**src/rtl/alu_result_accumulator.sv**
```systemverilog
// alu_result_accumulator
//
// Reduction stage behind the execute-stage ALU adder/subtractor. Accepts a
// job of `length` signed WIDTH-bit ALU results and adds them into one
// two's-complement sum. It also keeps a sticky overflow flag and a sticky
// carry flag. The result is handed off through a valid/ready handshake.
//
// Ports:
//   clk        sole clock, rising edge
//   rst        asynchronous, active-high reset
//   start      begin a job (sampled only while idle)
//   length     element count, latched when start is accepted (0 = empty job)
//   in_valid   in_s / in_v / in_cout carry a valid ALU result
//   in_ready   an element is accepted this cycle (high only while accumulating)
//   in_s       signed ALU result
//   in_v       ALU overflow flag for this element
//   in_cout    ALU carry-out for this element
//   out_valid  result available
//   out_ready  consumer takes the result
//   out_sum    accumulated sum
//   out_v      sticky overflow (element V or accumulation overflow)
//   out_c      sticky OR of accepted carry-outs
//   out_z      out_sum == 0
//   busy       a job is in progress or its result is waiting
//
// Build option:
//   ACC_SATURATE_EN  when defined, an accumulation overflow clamps the sum
//                    to the most positive or most negative value instead of
//                    wrapping. The sticky overflow flag is set either way.

module alu_result_accumulator #(
    parameter int unsigned WIDTH = 19,
    parameter int unsigned LEN_W = 4
) (
    input  logic             clk,
    input  logic             rst,
    input  logic             start,
    input  logic [LEN_W-1:0] length,
    input  logic             in_valid,
    output logic             in_ready,
    input  logic [WIDTH-1:0] in_s,
    input  logic             in_v,
    input  logic             in_cout,
    output logic             out_valid,
    input  logic             out_ready,
    output logic [WIDTH-1:0] out_sum,
    output logic             out_v,
    output logic             out_c,
    output logic             out_z,
    output logic             busy
);

    typedef enum logic [1:0] {
        StIdle  = 2'd0,
        StAccum = 2'd1,
        StDone  = 2'd2
    } state_e;

    state_e           stateQ;
    logic [WIDTH-1:0] accQ;
    logic [LEN_W-1:0] remainingQ;
    logic             stickyVQ;
    logic             stickyCQ;
    logic             inReadyQ;
    logic             outValidQ;
    logic             busyQ;

    logic [WIDTH-1:0] sumRaw;
    logic             accOvf;
    logic [WIDTH-1:0] accNext;
    logic             accept;

    // Overflow is only possible when both operands share a sign and the
    // raw sum leaves that sign.
    always_comb begin
        sumRaw  = accQ + in_s;
        accOvf  = (accQ[WIDTH-1] == in_s[WIDTH-1]) && (sumRaw[WIDTH-1] != accQ[WIDTH-1]);
        accNext = sumRaw;
`ifdef ACC_SATURATE_EN
        if (accOvf) begin
            // A non-negative accumulator can only overflow upwards.
            accNext = accQ[WIDTH-1] ? {1'b1, {(WIDTH-1){1'b0}}}
                                    : {1'b0, {(WIDTH-1){1'b1}}};
        end
`endif
    end

    assign accept = in_valid & inReadyQ;

    // Single state machine; the handshake outputs are registered alongside
    // the state so they never depend on in_valid or out_ready.
    always_ff @(posedge clk or posedge rst) begin
        if (rst) begin
            stateQ     <= StIdle;
            accQ       <= '0;
            remainingQ <= '0;
            stickyVQ   <= 1'b0;
            stickyCQ   <= 1'b0;
            inReadyQ   <= 1'b0;
            outValidQ  <= 1'b0;
            busyQ      <= 1'b0;
        end else begin
            case (stateQ)
                StIdle: begin
                    if (start) begin
                        accQ     <= '0;
                        stickyVQ <= 1'b0;
                        stickyCQ <= 1'b0;
                        busyQ    <= 1'b1;
                        if (length == '0) begin
                            stateQ     <= StDone;
                            remainingQ <= '0;
                            outValidQ  <= 1'b1;
                        end else begin
                            stateQ     <= StAccum;
                            remainingQ <= length;
                            inReadyQ   <= 1'b1;
                        end
                    end
                end

                StAccum: begin
                    if (accept) begin
                        accQ       <= accNext;
                        stickyVQ   <= stickyVQ | in_v | accOvf;
                        stickyCQ   <= stickyCQ | in_cout;
                        remainingQ <= remainingQ - LEN_W'(1);
                        if (remainingQ == LEN_W'(1)) begin
                            stateQ    <= StDone;
                            inReadyQ  <= 1'b0;
                            outValidQ <= 1'b1;
                        end
                    end
                end

                StDone: begin
                    if (out_ready) begin
                        stateQ    <= StIdle;
                        outValidQ <= 1'b0;
                        busyQ     <= 1'b0;
                    end
                end

                default: begin
                    stateQ    <= StIdle;
                    inReadyQ  <= 1'b0;
                    outValidQ <= 1'b0;
                    busyQ     <= 1'b0;
                end
            endcase
        end
    end

    assign in_ready  = inReadyQ;
    assign out_valid = outValidQ;
    assign busy      = busyQ;
    assign out_sum   = accQ;
    assign out_v     = stickyVQ;
    assign out_c     = stickyCQ;
    assign out_z     = (accQ == '0);

endmodule

```
**config.mk**
```make
export PLATFORM = ihp-sg13g2
export DESIGN_NAME = alu_result_accumulator
export DESIGN_NICKNAME = d
export VERILOG_FILES = /design/src/rtl/alu_result_accumulator.sv
export SDC_FILE = /design/constraint.sdc
export NUM_CORES = 1
export LEC_CHECK = 0
export BUFFER_PORTS_ARGS = -buffer_cell sg13g2_buf_4
export CORE_ASPECT_RATIO = 1.75
export CORE_MARGIN = 25
export CORE_UTILIZATION = 46
export DETAILED_ROUTE_END_ITERATION = 6
export PLACE_DENSITY_LB_ADDON = 0.15
export SYNTH_ARGS = -nofsm -noshare
export SYNTH_HDL_FRONTEND = slang
export SYNTH_SLANG_ARGS = --single-unit
```
**constraint.sdc**
```tcl
create_clock -name clk -period 4.2 [get_ports clk]
set_clock_uncertainty 0.05 [all_clocks]
set_input_delay 0.84 -clock clk [delete_from_list [all_inputs] [get_ports clk]]
set_output_delay 0.84 -clock clk [all_outputs]
set_load 0.02 [all_outputs]
```
== Word-level counts from Yosys, hierarchy flattened ==
Index checks and enable logic that the tools add are counted.

* Add/sub/neg operators: 2
* Equal/unequal tests: 11
* Mux-type cells: 31
* Bitwise gates (word level): 6
* Reduce and logical (&&, ||, !) cells: 10

{| class="wikitable"
|+ Operators with widths
! operator !! number
|-
| 19-bit two-way mux || 2
|-
| 19-bit one-hot mux with 2 select lines || 1
|-
| 19-bit adder || 1
|-
| 19-bit logical NOT || 1
|-
| 1-bit two-way mux || 13
|-
| 4-bit two-way mux || 3
|-
| 2-bit != test (second input constant) || 6
|-
| 2-bit two-way mux || 5
|-
| 5-bit AND reduction || 2
|-
| 1-bit one-hot mux with 3 select lines || 3
|-
| 4-bit one-hot mux with 2 select lines || 1
|-
| 2-bit one-hot mux with 3 select lines || 1
|-
| 3-bit AND reduction || 2
|-
| 4-bit by 1-bit == test with 1-bit output (second input constant) || 1
|-
| 4-bit logical NOT || 1
|-
| 1-bit one-hot mux with 2 select lines || 2
|-
| 4-bit AND reduction || 1
|-
| 4-bit by 1-bit subtractor with 4-bit output (second input constant) || 1
|-
| 1-bit OR || 3
|-
| 2-bit by 1-bit == test with 1-bit output (second input constant) || 1
|-
| 2-bit == test (second input constant) || 1
|-
| 2-bit logical NOT || 1
|-
| 1-bit NOT || 2
|-
| 2-bit nonzero test || 1
|-
| 4 further kinds || 4
|}

* Register bits after elaboration: 30
* Input port bits: 30
* Word-level logic and storage cells: 68

== Depth between registers and ports, before layout ==
Gate-level depths: netlist (run 1).

* Word-level depth: 6
* Gate-level depth with buffers: 10
* Depth with buffers taken out: 10

== Worst setup path after synthesis (run 1) ==
OpenSTA, ideal clock, no wires.

* Path kind: input port to flip-flop
* From: in in_s[0]
* To: reg accQ[18] (netlist: out_sum[18])
* Setup time: 0.119 ns
* Arrival: 2.141 ns
* Required time: 4.031 ns
* Setup slack: 1.890 ns
* Cell stages on the path: 10
* Cells stage by stage: nand3_1 a221oi_1 nand3_1 nand4_1 nand4_1 a221oi_1 nor4_2 xor2_1 a21o_1 a21o_1

* Cells in the longest elaborated chain, start to end: 3

{| class="wikitable"
|+ Ends and longest elaborated chain
! item !! line !! source
|-
| start: declaration || 41 || <nowiki>input logic [WIDTH-1:0] in_s,</nowiki>
|-
| 19-bit adder || 76 || <nowiki>sumRaw = accQ + in_s;</nowiki>
|-
| 19-bit two-way mux || 123 || <nowiki>if (accept) begin</nowiki>
|-
| 19-bit one-hot mux with 2 select lines || 103 || <nowiki>case (stateQ)</nowiki>
|-
| end signal: assignment || 124 || <nowiki>accQ <= accNext;</nowiki>
|-
| end: declaration || 60 || <nowiki>logic [WIDTH-1:0] accQ;</nowiki>
|}

Every way passes these cells. The select of a mux whose other input is x is not followed.
A chain may end at the register's enable or synchronous reset.

== Final worst setup path (run 1) ==
Ends and elaborated chain as after synthesis.

==> results of run 1 <==
==> critical path, stage by stage <==
cell and delay, ns:
buf_4 0.08, nand3_1 0.08, a221oi_1 0.26, nand3_1 0.15, nand4_1 0.09, nand4_1 0.24, a221oi_1 0.25, nor4_2 0.09
xor2_1 0.12, a21o_1 0.14, a21o_1 0.11
==> power by group <==
group | internal (W) | switching, W
Sequential | 0.000539 | 0.0000891
Combinational | 0.000261 | 0.000333
Clock | 0.0000796 | 0.0000727
==> cells by family after synthesis <==
group,count (synthesis)
AOI/OAI and AO/OA,85
muxes,3
DFF,30
xor gates and xnor gates,22
and+or+nand+nor,148
buffers and inverters,22
==> worst max path at each step <==
| stage | startpoint | end | slack, ns | cells past startpoint |
|---|---|---|---|---|
| final | in_s[0] | out_sum[18]$_DFFE_PP0P_ | 1.81 | 11 |
| after global routing | in_s[0] | out_sum[18]$_DFFE_PP0P_ | 1.66 | 11 |
| after CTS | in_s[0] | out_sum[18]$_DFFE_PP0P_ | 1.84 | 11 |
| after detailed placement | in_s[0] | out_sum[18]$_DFFE_PP0P_ | 1.59 | 11 |
| after global placement | in_s[0] | out_sum[18]$_DFFE_PP0P_ | 1.65 | 11 |
| after floorplan | in_s[0] | out_sum[18]$_DFFE_PP0P_ | 1.89 | 10 |
==> metrics by stage <==
step / cell area, µm² / util [%] / setup WS (ns) / hold WS (ns)
CTS: 5069 / 59.40 / 1.835 / 0.2423
floorplan: 4108 / - / 1.890 / 0.2200
detailed placement: 4928 / 57.74 / 1.591 / 0.2313
global route: 5069 / 59.40 / 1.662 / 0.2611
global placement: 4928 / 57.74 / 1.650 / 0.2265
finish: 5069 / 59.40 / 1.810 / 0.2415
==> Yosys cell counts <==
cell / n
and2_1: 12
buf_4: 2
dfrbpq_1: 30
mux2_2: 1
or2_1: 6
xnor2_1: 14
nand2_2: 1
nand2_1: 47
xor2_1: 8
a221oi_1: 4
and3_1: 1
or4_1: 2
a21o_1: 8
buf_1: 4
inv_1: 16
or3_1: 2
a22oi_1: 7
o21ai_1: 48
nor4_2: 1
and4_1: 1
nor2b_1: 4
nor2_2: 2
nand3_1: 11
nand2b_1: 7
nor3_1: 12
a21oi_1: 18
nand4_1: 5
nor4_1: 9
nor2_1: 25
mux2_1: 2
==> layer usage <==
layer | up-vias | part of all wire (%) | track usage (%)
Metal5 | - | 0 | 0
Metal4 | 0 | 2.5 | 0
Metal3 | 54 | 38 | 8.966
Metal2 | 1058 | 59 | 18.69
Metal1 | 1256 | - | -
==> state kept, by name, summed over array words and instances, names as in the netlist <==
signal and count:
out_v 1, out_c 1, stateQ 2, out_sum 19, in_ready 1, remainingQ 4, out_valid 1, busy 1
==> final cells by class <==
cell class	count	share of cell area, %
multi-input combinational	258	49.18
sequential	30	28.99
timing repair buffer	67	17.32
clock buffer	9	2.577
inverter	16	1.718
clock inverter	2	0.2147
==> run metrics, run 1 <==
postcts setup bufs 0; first-pass GRT wire length 15.39 mm; Yosys top cell by area dfrbpq_1; Cell Area, Synth 4108 µm²; global placement routability congestion 0.5178; share of layout cells above drive strength 1 17.80%; Yosys cell types 30; #FFs+latches synth 30; Worst VDD drop 5157 µV; most frequent cells in the layout 63 x buf_4, 48 x o21ai_1, 47 x nand2_1; Remaining DRCs 0; vias in the first global route 2,341; Hold Vio Cnt, Final 0; clock slew at reported path FFs 0.04 ns; Metal2 wire length 5.703 mm; Max clock buf depth 2; Worst R2R Path Depth 10; CTS Hold Bufs 0; largest family of logic cells by synthesized area simple AND/OR/NAND/NOR gates; Cells after Synth 310; total congestion overflow 0; Fmax 0.4184 GHz; post-synth top area share 35.78%; total of max-cap violations 0; layout net count 412; slew at the pin with the worst max-slew slack 0.4311 ns; I/O Buffers 54; CP Launch Type input pin; Syn Nets 340; status finished clean; Routed Metal3 length 3.720 mm; Area Growth Syn to Fin 23.41%; Die X 121.4 µm; routed wire length 9.670 mm; DR iter-0 viols 129; routed vias/inst 6.199; ANT cells 0; worst hold stages 2; commonest non-fill, non-tap cell in the layout buf_4; Ys Warns 1; dpl cells 371; CTS tree built; vias 2,368; fin cells 382; Reg area 1470 µm²; largest net degree at the start of global routing 9; Worst Path Required 4.26 ns; post-synthesis sequential area ratio 35.78%; compound-cell area share of the yosys netlist 20.31%; Lkg Pwr 237.6 nW; root buffer cell buf_4; Worst R2R End out_sum[18]$_DFFE_PP0P_; Tot GR Track Use 6.679%; final setup vio count 0; Tap Cells 0; hold endpoint out_c$_DFFE_PP0P_; HPWL after DPL 7.880 mm; Rel. slew slack 82.81%; unrepaired setup endpoints after global routing false; area of the multi-input gates 2493 µm²; die area 21,250 µm²; PostCTS Resize Cnt 0; reg2reg start out_sum[0]$_DFFE_PP0P_; Hold WC Path Type reg2reg; initial antenna violation count 0; Syn Area/Cell 13.25 µm²; initial core utilization 48.13%; CP endpoint kind flip-flop; post-DR wirelength/cell 25.31 µm; Power Density 271.0 nW/µm²; CP max FO 5; max-fanout violation count 0; WP data arrival 2.45 ns; largest cells by area after synthesis dfrbpq_1 36%, o21ai_1 11%, nand2_1 8.3%; Simple-Gate Fraction of Synth Area 31.23%; Antenna Nets Post-Route 0; TritonCTS Sinks 30; CORE AREA 8535 µm²; worst skew pair latency 0.23 ns; DR WL Metal4 246 µm; Layout fillers 503; Setup TNS 0 ns; DIE HEIGHT 175.0 µm; row count 32; H-tree depth 3; TritonRoute pass-1 iters 5; CTS Buf Count 9; XOR/XNOR share of the synthesized area 7.774%; hold wc startpoint out_c$_DFFE_PP0P_; Pwr Total 0.001374 W; Slew Viols, Final 0; reg2reg setup slack 2.20 ns; min Tclk post-route 2.390 ns; fin crit share 56.90%; mux contribution to synthesized area 1.369%; WS Path Type in2reg; I/O pin cnt 55
Note: power is estimated with default switching activity, not from simulation.
==> run 2: changes to the inputs <==
- clock period: 4.2 -> 2 ns (I/O delays scaled with it)
==> run metrics, run 2 (synthesis results as in run 1) <==
status finished clean (unchanged); Slew Viols, Final 0 (unchanged); final instance area 5238 µm² (was 5069 µm²); CTS tree built (unchanged); total of max-cap violations 0 (unchanged); Post-Route Utilization 61.37% (was 59.40%); min Tclk post-route 1.836 ns; global placement routability congestion 0.5110 (was 0.5178); row count 32 (unchanged); ANT cells 0 (unchanged); Comb pwr share 44.1% (was 43.2%); TritonCTS Sinks 30 (unchanged); layout net count 434 (was 412); max FFs per register 19 (unchanged); Tap Cells 0 (unchanged); root buffer cell buf_4 (unchanged); Hold Vio Cnt, Final 0 (unchanged); Worst Path Required 2.06 ns (was 4.26 ns); WP data arrival 1.90 ns (was 2.45 ns); Lkg Pwr 231.7 nW (was 237.6 nW); Layout fillers 498 (was 503); Remaining DRCs 0 (unchanged); Area Growth Syn to Fin 27.52% (was 23.41%); I/O pin cnt 55 (unchanged); fin cells 404 (was 382); TritonRoute pass-1 iters 4 (was 5); Placed Area 5091 µm² (was 4928 µm²); initial core utilization 48.13% (unchanged); first-pass GRT wire length 15.13 mm (was 15.39 mm); Worst VDD drop 6056 µV (was 5157 µV); final setup vio count 0 (unchanged); reg2reg setup slack 0.17 ns (was 2.20 ns); worst hold stages 2 (unchanged); largest net degree at the start of global routing 9 (unchanged); most frequent cells in the layout 63 x buf_4, 48 x o21ai_1, 47 x nand2_1 (unchanged); Reg area 1475 µm² (was 1470 µm²); CTS Buf Count 9 (unchanged); CP Launch Type input pin (unchanged); PostCTS Resize Cnt 0 (unchanged); Rel. slew slack 90.07% (was 82.81%); CP endpoint kind flip-flop (unchanged); HPWL after DPL 7.904 mm (was 7.880 mm); CP max FO 4 (was 5); vias in the first global route 2,337 (was 2,341); Die X 121.4 µm (unchanged); die area 21,250 µm² (unchanged); slew at the pin with the worst max-slew slack 0.2489 ns (was 0.4311 ns); Fmax 0.5446 GHz; Hold Worst Slack 0.2399 ns (was 0.2415 ns); unrepaired setup endpoints after global routing false (unchanged); Worst R2R End out_sum[18]$_DFFE_PP0P_ (unchanged); area of the multi-input gates 2493 µm² (unchanged); H-tree depth 3 (unchanged); crit path capture out_sum[18]$_DFFE_PP0P_ (unchanged); worst skew pair latency 0.23 ns (about the same); crit path launch in_s[1] (was in_s[0]); CTS Hold Bufs 0 (unchanged); Clk pwr share 11.0% (was 11.1%); Tot GR Track Use 6.519% (was 6.679%); sw power 0.001041 W (was 0.0004946 W); routed vias/inst 5.943 (was 6.199); Max clock buf depth 2 (unchanged); reg2reg start out_sum[6]$_DFFE_PP0P_ (was out_sum[0]$_DFFE_PP0P_); post-DR wirelength/cell 23.79 µm (was 25.31 µm); WS Path Type in2reg (unchanged); CORE AREA 8535 µm² (unchanged); Power Density 558.1 nW/µm² (was 271.0 nW/µm²); total congestion overflow 0 (unchanged); DIE HEIGHT 175.0 µm (unchanged); dpl ws -0.04208 ns (was 1.591 ns); Antenna Nets Post-Route 0 (unchanged); Worst R2R Path Depth 10 (unchanged); fin crit share 91.81%; I/O Buffers 54 (unchanged); Flop pwr share 44.9% (was 45.7%); switching share of total power 35.62% (was 35.99%); postcts setup bufs 0 (unchanged); share of layout cells above drive strength 1 18.07% (was 17.80%); vias 2,401 (was 2,368); clock slew at reported path FFs 0.04 ns (about the same); Int Power 0.001882 W (was 0.0008792 W); commonest non-fill, non-tap cell in the layout buf_4 (unchanged); Hold WC Path Type reg2reg (unchanged); DR iter-0 viols 137 (was 129); dpl cells 393 (was 371); initial antenna violation count 0 (unchanged); routed wire length 9.610 mm (was 9.670 mm); worst setup margin 0.1637 ns (was 1.810 ns); max-fanout violation count 0 (unchanged)
[run 2: per-layer routing]
metal / vias up / share of wire (%) / global-route usage [%] / wire, µm
Metal1: 1309 / - / - / -
Metal3: 45 / 38 / 8.724 / 3668
Metal2: 1047 / 59 / 18.17 / 5694
Metal5: - / 0 / 0 / 0
Metal4: 0 / 2.6 / 0.1088 / 246
[run 2: power groups by stage]
| stage | Sequential (W) | Combinational, W | Clock (W) |
|---|---|---|---|
| CTS | 0.00131 | 0.00130 | 0.000328 |
| finish | 0.00131 | 0.00129 | 0.000322 |
| detailed placement | 0.00132 | 0.00129 | 0 |
| global route | 0.00135 | 0.00144 | 0.000354 |
| global placement | 0.00132 | 0.00127 | 0 |
| floorplan | 0.00137 | 0.000727 | 0 |
[run 2: through the flow]
stage	setup TNS, ns	power (W)
final	0	0.002923
after global routing	0	0.003142
after CTS	0	0.002941
after detailed placement	-0.06268	0.002615
after global placement	-0.007517	0.002592
after floorplan	0	0.002098
[run 2: how the worst min path moves through the flow]
stage                         startpoint                         to  slack [ns]
3_3_place_gp           out_c$_DFFE_PP0P_          out_c$_DFFE_PP0P_        0.23
6_report               out_c$_DFFE_PP0P_          out_c$_DFFE_PP0P_        0.24
2_1_floorplan  remainingQ[3]$_DFFE_PP0P_  remainingQ[3]$_DFFE_PP0P_        0.22
4_1_cts                out_c$_DFFE_PP0P_          out_c$_DFFE_PP0P_        0.24
3_5_place_dp           out_c$_DFFE_PP0P_          out_c$_DFFE_PP0P_        0.23
5_1_grt                out_c$_DFFE_PP0P_          out_c$_DFFE_PP0P_        0.27
[run 2: area by class of cell]
class                   instances  area share (%)
clock buffers                   9           2.494
clock inverters                 2          0.2078
inverters                      16           1.663
multi-input cells             258           47.59
flip-flops and latches         30           28.16
repair buffers                 89           19.88
[run 2: critical path, stage by stage]
cell and delay [ns]:
buf_4 0.07, a22oi_1 0.12, nor3_1 0.10, o21ai_1 0.12, nand4_1 0.16, nand4_1 0.11
buf_1 0.10, a22oi_1 0.09, nor4_2 0.22, xor2_1 0.19, a21o_1 0.13, a21o_1 0.10
==> run 3: changes to the inputs <==
--- a/config.mk
+++ b/config.mk
@@ -11,4 +11,5 @@
 export CORE_UTILIZATION = 46
 export DETAILED_ROUTE_END_ITERATION = 6
+export GPL_TIMING_DRIVEN = 0
 export PLACE_DENSITY_LB_ADDON = 0.15
 export SYNTH_ARGS = -nofsm -noshare
==> constraint.sdc (replaced) <==
create_clock -name clk -period 2 [get_ports clk]
set_clock_uncertainty 0.05 [all_clocks]
set_input_delay 0 -clock clk [delete_from_list [all_inputs] [get_ports clk]]
set_output_delay 0 -clock clk [all_outputs]
set_load 0.02 [all_outputs]
==> run metrics, run 3 (synthesis results as in run 1) <==
CP peak stage delay 0.37 ns (was 0.22 ns); fin cells 409 (was 404); total congestion overflow 0 (unchanged); hold endpoint out_sum[4]$_DFFE_PP0P_ (was out_c$_DFFE_PP0P_); HPWL after DPL 8.172 mm (was 7.904 mm); hold wc startpoint in_s[4] (was out_c$_DFFE_PP0P_); commonest non-fill, non-tap cell in the layout buf_4 (unchanged); Pwr Total 0.002973 W (was 0.002923 W); first-pass GRT wire length 15.72 mm (was 15.13 mm); slowest CP cell dlygate4sd3_1 (was nor4_2); slew at the pin with the worst max-slew slack 0.4173 ns (was 0.2489 ns); Lkg Pwr 228.1 nW (was 231.7 nW); reg2reg start out_sum[4]$_DFFE_PP0P_ (was out_sum[6]$_DFFE_PP0P_); DR iter-0 viols 170 (was 137); Fmax 0.5296 GHz (was 0.5446 GHz); root buffer cell buf_4 (unchanged); initial core utilization 48.13% (unchanged); I/O pin cnt 55 (unchanged); Hold Vio Cnt, Final 0 (unchanged); Hold Worst Slack 0.01084 ns (was 0.2399 ns); WP data arrival 1.93 ns (was 1.90 ns); ANT cells 0 (unchanged); vias 2,467 (was 2,401); Remaining DRCs 0 (unchanged); Hold WC Path Type in2reg (was reg2reg); DIE HEIGHT 175.0 µm (unchanged); max-fanout violation count 0 (unchanged); Slew Viols, Final 0 (unchanged); Tap Cells 0 (unchanged); Die X 121.4 µm (unchanged); most frequent cells in the layout 65 x buf_4, 48 x o21ai_1, 47 x nand2_1 (was 63 x buf_4, 48 x o21ai_1, 47 x nand2_1); total of max-cap violations 0 (unchanged); max FFs per register 19 (unchanged); vias in the first global route 2,315 (was 2,337); WS Path Type in2reg (unchanged); Worst R2R End out_v$_DFFE_PP0P_ (was out_sum[18]$_DFFE_PP0P_); CTS Buf Count 9 (unchanged); global placement routability congestion 0.5088 (was 0.5110); largest net degree at the start of global routing 9 (unchanged); routed wire length 10.33 mm (was 9.610 mm); Rel. slew slack 83.36% (was 90.07%); die area 21,250 µm² (unchanged); Setup TNS 0 ns (unchanged); share of layout cells above drive strength 1 20.05% (was 18.07%); Power Density 549.5 nW/µm² (was 558.1 nW/µm²); worst skew pair latency 0.22 ns (was 0.23 ns); TritonRoute pass-1 iters 4 (unchanged); CTS tree built (unchanged); reg2reg setup slack 0.12 ns (was 0.17 ns); clock slew at reported path FFs 0.04 ns (about the same); I/O Buffers 54 (unchanged); CP cell instances dlygate4sd3_1, buf_4, a21oi_1, a221oi_1, buf_2, nand3_1, nand4_1, nand4_1, buf_2, buf_1, a22oi_1, nor4_2, mux2_2, o21ai_1, o21ai_1 (was buf_4, a22oi_1, nor3_1, o21ai_1, nand4_1, nand4_1, buf_1, a22oi_1, nor4_2, xor2_1, a21o_1, a21o_1); Worst VDD drop 10,770 µV (was 6056 µV); status finished clean (unchanged); Area Growth Syn to Fin 31.71% (was 27.52%); worst hold stages 4 (was 2); initial antenna violation count 0 (unchanged); CP Launch Type input pin (unchanged); CORE AREA 8535 µm² (unchanged); CP endpoint kind flip-flop (unchanged); Worst Path Required 2.04 ns (was 2.06 ns); dpl cells 378 (was 393); TritonCTS Sinks 30 (unchanged); Worst R2R Path Depth 12 (was 10); Tot GR Track Use 6.883% (was 6.519%); Max clock buf depth 2 (unchanged); layout net count 439 (was 434); final setup vio count 0 (unchanged); min Tclk post-route 1.888 ns (was 1.836 ns); routed vias/inst 6.032 (was 5.943); row count 32 (unchanged); post-DR wirelength/cell 25.26 µm (was 23.79 µm); H-tree depth 3 (unchanged); Antenna Nets Post-Route 0 (unchanged); CP max FO 5 (was 4); fin crit share 94.41% (was 91.81%)
[run 3: changes by cell type in the layout (fill, tap and decap cells not counted), sizes merged]
cell         previous run  this run
dlygate4sd3             0        11
buf                    98        92
[run 3: critical path: cells and delay by family]
family	cells	cell delay (ns)
AOI/OAI and AO/OA	5	0.43
buffers and inverters	5	0.75
muxes	1	0.22
and+or+nand+nor	4	0.51
[run 3: cell type report]
| type | instances | area (µm²) |
|---|---|---|
| buffer | 6 | 58.06 |
| clock buffer | 9 | 130.6 |
| clock inverter | 2 | 10.89 |
| fill | 470 | 3124 |
| inverter | 16 | 87.09 |
| multi-input combinational | 258 | 2506 |
| sequential | 30 | 1481 |
| timing repair buffer | 88 | 1138 |
[run 3: worst max-delay path by stage]
stage	slack (ns)	to	startpoint	depth (start not counted)
2_1_floorplan	0.22	out_sum[18]$_DFFE_PP0P_	out_sum[0]$_DFFE_PP0P_	10
6_report	0.11	out_v$_DFFE_PP0P_	in_s[0]	15
5_1_grt	-0.04	out_v$_DFFE_PP0P_	out_sum[0]$_DFFE_PP0P_	13
3_5_place_dp	-0.04	out_sum[18]$_DFFE_PP0P_	out_sum[0]$_DFFE_PP0P_	10
4_1_cts	0.008	out_sum[18]$_DFFE_PP0P_	out_sum[0]$_DFFE_PP0P_	10
3_3_place_gp	-0.009	out_sum[18]$_DFFE_PP0P_	out_sum[0]$_DFFE_PP0P_	10
[run 3: timing repair]
item,CTS,global route
setup buffers,1,8
pin swaps,1,10
gates cloned,0,0
gates resized for setup,0,8
endpoints found under the hold margin,12,0
setup endpoints to repair,2,6
hold buffers,11,0
[run 3: report_power, final]
part,total [W],internal (W),switching (W)
clock network,0.000319,0.000167,0.000151
registers,0.00133,0.00114,0.000190
logic,0.00133,0.000594,0.000731
total,0.00297,0.00190,0.00107
[run 3: routing by layer]
metal | vias up | routed length, µm | GRT usage [%]
Metal5 | - | 0 | 0
Metal4 | 0 | 537 | 0.3481
Metal3 | 66 | 3746 | 8.463
Metal2 | 1092 | 6049 | 19.89
Metal1 | 1309 | - | -
[run 3: metrics by stage]
step                      utilization, %  cell area (µm²)  setup WS, ns
after floorplan                        -             4108        0.2212
after global placement             57.31             4892     -0.009391
after detailed placement           58.50             4993      -0.04291
after CTS                          62.35             5322      0.008125
after global routing               63.39             5411      -0.04175
final                              63.39             5411        0.1118
